$ cat src/rtl/masked_subbytes_seq.sv
// Byte-group sequencer around NUM_SBOX two-share masked AES S-box lanes.
// Feeds the latched state, realigns lane outputs and collects the result.
module masked_subbytes_seq #(
  parameter int NUM_SBOX = 4,
  parameter int SBOX_LAT = 3,
  parameter int RAND_W   = 28
) (
  input  logic                       CLK,
  input  logic                       RST_N,
  input  logic                       start,
  input  logic [127:0]               state_in0,
  input  logic [127:0]               state_in1,
  output logic                       busy,
  output logic                       done,
  output logic [127:0]               state_out0,
  output logic [127:0]               state_out1,
  output logic [8*NUM_SBOX-1:0]      sbox_in0,
  output logic [8*NUM_SBOX-1:0]      sbox_in1,
  output logic [RAND_W*NUM_SBOX-1:0] sbox_r,
  input  logic [8*NUM_SBOX-1:0]      sbox_out0,
  input  logic [8*NUM_SBOX-1:0]      sbox_out1,
  input  logic [RAND_W*NUM_SBOX-1:0] rand_in,
  output logic                       rand_req
);
  localparam int NFEED = 16 / NUM_SBOX;
  localparam int CW    = (NFEED > 1) ? $clog2(NFEED) : 1;
  localparam int GW    = 8 * NUM_SBOX;
  localparam logic [CW-1:0] K_LAST = CW'(NFEED - 1);

  typedef enum logic [1:0] {
    S_IDLE  = 2'd0,
    S_FEED  = 2'd1,
    S_DRAIN = 2'd2
  } state_e;

  state_e state_q, state_d;
  logic [CW-1:0] k_q, k_d;
  // Packed views: element g holds byte group g (bytes g*NUM_SBOX .. g*NUM_SBOX+NUM_SBOX-1).
  logic [NFEED-1:0][GW-1:0] in0_q, in0_d, in1_q, in1_d;
  logic [NFEED-1:0][GW-1:0] res0_q, res0_d, res1_q, res1_d;
  logic [SBOX_LAT-1:0] dlv_q, dlv_d;
  logic [SBOX_LAT-1:0][CW-1:0] dli_q, dli_d;
  logic busy_q, busy_d;
  logic done_q, done_d;
  logic push_v;
  logic [CW-1:0] push_idx;
  logic head_v;
  logic [CW-1:0] head_idx;

  assign head_v   = dlv_q[SBOX_LAT-1];
  assign head_idx = dli_q[SBOX_LAT-1];

  // Next-state, lane feed, delay-line shift and result capture
  always_comb begin
    state_d  = state_q;
    k_d      = k_q;
    in0_d    = in0_q;
    in1_d    = in1_q;
    res0_d   = res0_q;
    res1_d   = res1_q;
    done_d   = 1'b0;
    sbox_in0 = '0;
    sbox_in1 = '0;
    push_v   = 1'b0;
    push_idx = '0;
    dlv_d    = dlv_q;
    dli_d    = dli_q;

    case (state_q)
      S_IDLE: begin
        if (start) begin
          in0_d   = state_in0;
          in1_d   = state_in1;
          k_d     = '0;
          state_d = S_FEED;
        end else begin
          state_d = S_IDLE;
        end
      end
      S_FEED: begin
        sbox_in0 = in0_q[k_q];
        sbox_in1 = in1_q[k_q];
        push_v   = 1'b1;
        push_idx = k_q;
        k_d      = k_q + CW'(1);
        if (k_q == K_LAST) begin
          state_d = S_DRAIN;
        end else begin
          state_d = S_FEED;
        end
      end
      S_DRAIN: begin
        if (head_v && (head_idx == K_LAST)) begin
          state_d = S_IDLE;
          done_d  = 1'b1;
        end else begin
          state_d = S_DRAIN;
        end
      end
      default: begin
        state_d = S_IDLE;
      end
    endcase

    // Lane outputs can already be returning while later groups are still being fed.
    if (head_v) begin
      res0_d[head_idx] = sbox_out0;
      res1_d[head_idx] = sbox_out1;
    end else begin
      res0_d = res0_q;
      res1_d = res1_q;
    end

    for (int i = SBOX_LAT - 1; i > 0; i--) begin
      dlv_d[i] = dlv_q[i-1];
      dli_d[i] = dli_q[i-1];
    end
    dlv_d[0] = push_v;
    dli_d[0] = push_idx;

    busy_d = (state_d != S_IDLE);
  end

  // State, datapath and delay-line registers
  always_ff @(posedge CLK or negedge RST_N) begin
    if (!RST_N) begin
      state_q <= S_IDLE;
      k_q     <= '0;
      in0_q   <= '0;
      in1_q   <= '0;
      res0_q  <= '0;
      res1_q  <= '0;
      dlv_q   <= '0;
      dli_q   <= '0;
      busy_q  <= 1'b0;
      done_q  <= 1'b0;
    end else begin
      state_q <= state_d;
      k_q     <= k_d;
      in0_q   <= in0_d;
      in1_q   <= in1_d;
      res0_q  <= res0_d;
      res1_q  <= res1_d;
      dlv_q   <= dlv_d;
      dli_q   <= dli_d;
      busy_q  <= busy_d;
      done_q  <= done_d;
    end
  end

  assign busy       = busy_q;
  assign rand_req   = busy_q;
  assign done       = done_q;
  assign state_out0 = res0_q;
  assign state_out1 = res1_q;
  assign sbox_r     = busy_q ? rand_in : '0;

endmodule

$ cat config.mk
export PLATFORM = asap7
export DESIGN_NAME = masked_subbytes_seq
export DESIGN_NICKNAME = d
export VERILOG_FILES = /design/src/rtl/masked_subbytes_seq.sv
export SDC_FILE = /design/constraint.sdc
export NUM_CORES = 1
export LEC_CHECK = 0
export BUFFER_PORTS_ARGS = -buffer_cell BUFx2_ASAP7_75t_R
export CAP_MARGIN = 20
export CORE_UTILIZATION = 35
export CORNER = TC
export CTS_BUF_LIST = BUFx4_ASAP7_75t_R
export DETAILED_ROUTE_END_ITERATION = 10
export PLACE_DENSITY = 0.66
export SYNTH_ARGS = -nofsm -noshare
export SYNTH_HDL_FRONTEND = slang
export SYNTH_SLANG_ARGS = --single-unit
$ cat constraint.sdc
# times in ps, capacitances in fF
create_clock -name CLK -period 260 [get_ports CLK]
set_input_delay 52 -clock CLK [delete_from_list [all_inputs] [get_ports CLK]]
set_output_delay 52 -clock CLK [all_outputs]
set_load 2 [all_outputs]
==> run metrics <==
Synth top area share=53.87%; gr ovfl total=0; WP data required=208 ps; vias in the first global route=31320; DIE HEIGHT=34.55 microns; P_sw=0.005674 W; sequential area share after synthesis=53.87%; Port-buffer cells=869; Setup Viol. Count Final=541; Chip Width=34.55 microns; Post-Place Worst Slack=-16.70 ps; Post-Synthesis Cells=2547; maximum vdd drop=13.20 mV; # IOs=870; antenna viol nets, final=0; final wirelength=14.19 mm; ANT cells=0; largest net degree at the start of global routing=88; Mean Syn Cell Area=0.1456 sq um; Final Skew=9.746 ps; CP endpoint kind=output port; core area=1053 sq um; Distinct cells, synth=28; Main synth FF type=DFFASRHQNx1; max_cap viols=0; starting density of the core=35.21%; Post-synth top cells=DFFASRHQNx1, INVx1, AO21x1, NOR2x1, AND2x2; Area Growth Syn to Fin=54.45%; Hold Crit Class=in -> reg; most numerous cell in the Yosys netlist=DFFASRHQNx1; Post-synth ARST share=100.0%; CTS tree=done; internal power=0.009147 W; Yosys reg bits=527; Final WS setup=-139.6 ps; first-pass GRT wire length=18.94 mm; Pre-antenna DRT Iters=4; P per Cell Area=25880 nW/um^2; Final Wtd Congestion=0.5722; Yosys top cell by area=DFFASRHQNx1; max-slew violations=0; Final Cycle Share=153.7%; total CTS buffers=96; synth top area cells=DFFASRHQNx1, AO21x1, NOR2x1; vias after detailed routing=36820; clock sink count=527; via-per-instance ratio=6.791; die footprint=1194 sq um; worst skew pair latency=113 ps; synthesized cell area=370.9 sq um; Ys Warns=1; share of layout cells above drive strength 1=53.64%; RSZ-0062 raised after global routing=yes; CP arrival=348 ps; total chip power=0.01482 W; failing checks=negative setup slack; DRC Markers=0; GRT Total Usage=12.68%; Detailed Route Iter0 Violations=1159; FMAX=2502 MHz; # H-tree levels=3; Clk network pwr share=12.9%; Slew HR=51.89%; Nets=5491; Tmin final=399.6 ps; clock slew at reported path FFs=19 ps; CTS root buf=BUFx4; worst-margin pin slew=154.0 ps; startpoint types=flop; status=finished with violations; HPWL after detailed placement=8.805 mm; maximum clock path buffer count=3; switching share of power=38.28%; Logic pwr share=54.7%; Seq pwr share=32.4%; Leak=422.7 nW; wire per inst=2.617 microns; Max FO, Critical Path=15; Setup CP Type=reg -> out; Hold Vio Cnt, Final=0; fin util=54.38%; Rows=120
[cell families (layout without fill, tap and decap cells)]
logic type	after synthesis	after routing	share of synthesized area, %
other	1	527	0.01179
AO/OA/AOI/OAI	647	647	16.78
AND/OR/NAND/NOR	832	832	20.16
buffers and inverters	540	2588	9.180
flip-flops	527	527	53.87
[routing by layer]
| layer | GRT usage, % | vias to the layer above | routed length [microns] |
|---|---|---|---|
| M1 | - | 12760 | - |
| M2 | 27.31 | 19480 | 4171 |
| M3 | 26.49 | 3938 | 7080 |
| M4 | 5.484 | 630 | 2353 |
| M5 | 2.800 | 4 | 579 |
| M6 | 0 | 4 | 0 |
| M7 | 0 | - | 3 |
[worst max-delay path, stage by stage (launching register included)]
cell,delay (ps)
DFFASRHQNx1,66
BUFx6f,32
INVx6,22
BUFx12f,25
NAND2x1,16
AO32x1,36
BUFx2,24
[path summary, 6_finish.rpt]
check	from	cells past startpoint	slack (ps)	end
max in group asynchronous	RST_N	5	160	in0_q[40]$_DFFE_PN0P_
worst max-delay path	k_q[0]$_DFFE_PN0P_	6	-140	sbox_in1[25]
min in group asynchronous	RST_N	5	21	state_out0[71]$_DFFE_PN0P_
worst min register to register	dlv_q[0]$_DFF_PN0_	1	43	dlv_q[1]$_DFF_PN0_
worst min-delay path	sbox_out0[23]	4	9	state_out0[119]$_DFFE_PN0P_
worst max register to register	dlv_q[2]$_DFF_PN0_	4	-28	state_out1[2]$_DFFE_PN0P_
[final cells by class]
type	instances	area [sq um]
timing repair buffer	2086	169.6
multi-input combinational	1479	140.5
inverter	337	14.97
timing repair inverter	2	0.3353
sequential	527	199.8
tap	301	8.777
tie	527	23.05
clock inverter	23	1.473
fill	4667	480.5
clock buffer	140	14.29
[layout by cell type (no fill, tap or decap), types with 2 or more instances in the layout]
master,count
BUFx4,140
INVx8,2
BUFx24,4
OR2x2,2
OR4x1,64
AND2x4,59
INVx1,331
INVx3,2
DFFASRHQNx1,527
AND3x1,70
BUFx12f,23
NAND2x1,132
AND2x2,180
OA21x2,68
AO21x1,335
INVx2,22
AND4x1,64
BUFx2,1846
NOR2x1,255
TIEHIx1,527
AO32x1,64
BUFx10,5
INVx4,2
BUFx3,74
BUFx6f,132
AO21x2,176
OR3x1,2
[registers in the layout, indices dropped and copies added (netlist names)]
| register | count |
|---|---|
| head_idx | 2 |
| state_q | 2 |
| dlv_q | 3 |
| busy | 1 |
| dli_d | 4 |
| in0_q | 128 |
| done | 1 |
| k_q | 2 |
| state_out0 | 128 |
| in1_q | 128 |
| state_out1 | 128 |
[metrics by stage]
stage / hold WS [ps] / setup TNS [ps] / cell area (sq um) / std cells
floorplan: 30.84 / -85.27 / 394.2 / 3073
global placement: 47.23 / -652.0 / 461.6 / 4147
detailed placement: 47.27 / -962.5 / 461.6 / 4147
CTS: -9.093 / -23075 / 544.5 / 5185
global route: -1.544 / -31576 / 572.8 / 5422
finish: 8.501 / -21549 / 572.8 / 5422
[power groups by stage]
stage               Sequential (W)  Combinational (W)  Clock [W]
finish                     0.00480            0.00811    0.00191
detailed placement         0.00482            0.00703          0
CTS                        0.00477            0.00745    0.00190
global route               0.00485            0.00837    0.00201
floorplan                  0.00473            0.00521          0
global placement           0.00482            0.00700          0
[what timing repair did]
action | CTS | global route
hold buffers | 865 | 216
gates resized for setup | 79 | 259
endpoints found under the setup margin | 554 | 774
setup buffers | 4 | 10
cloned | 6 | 13
hold endpoints to repair | 794 | 231
pin swaps | 2 | 18
No activity file was read; power rests on OpenSTA's default activity.
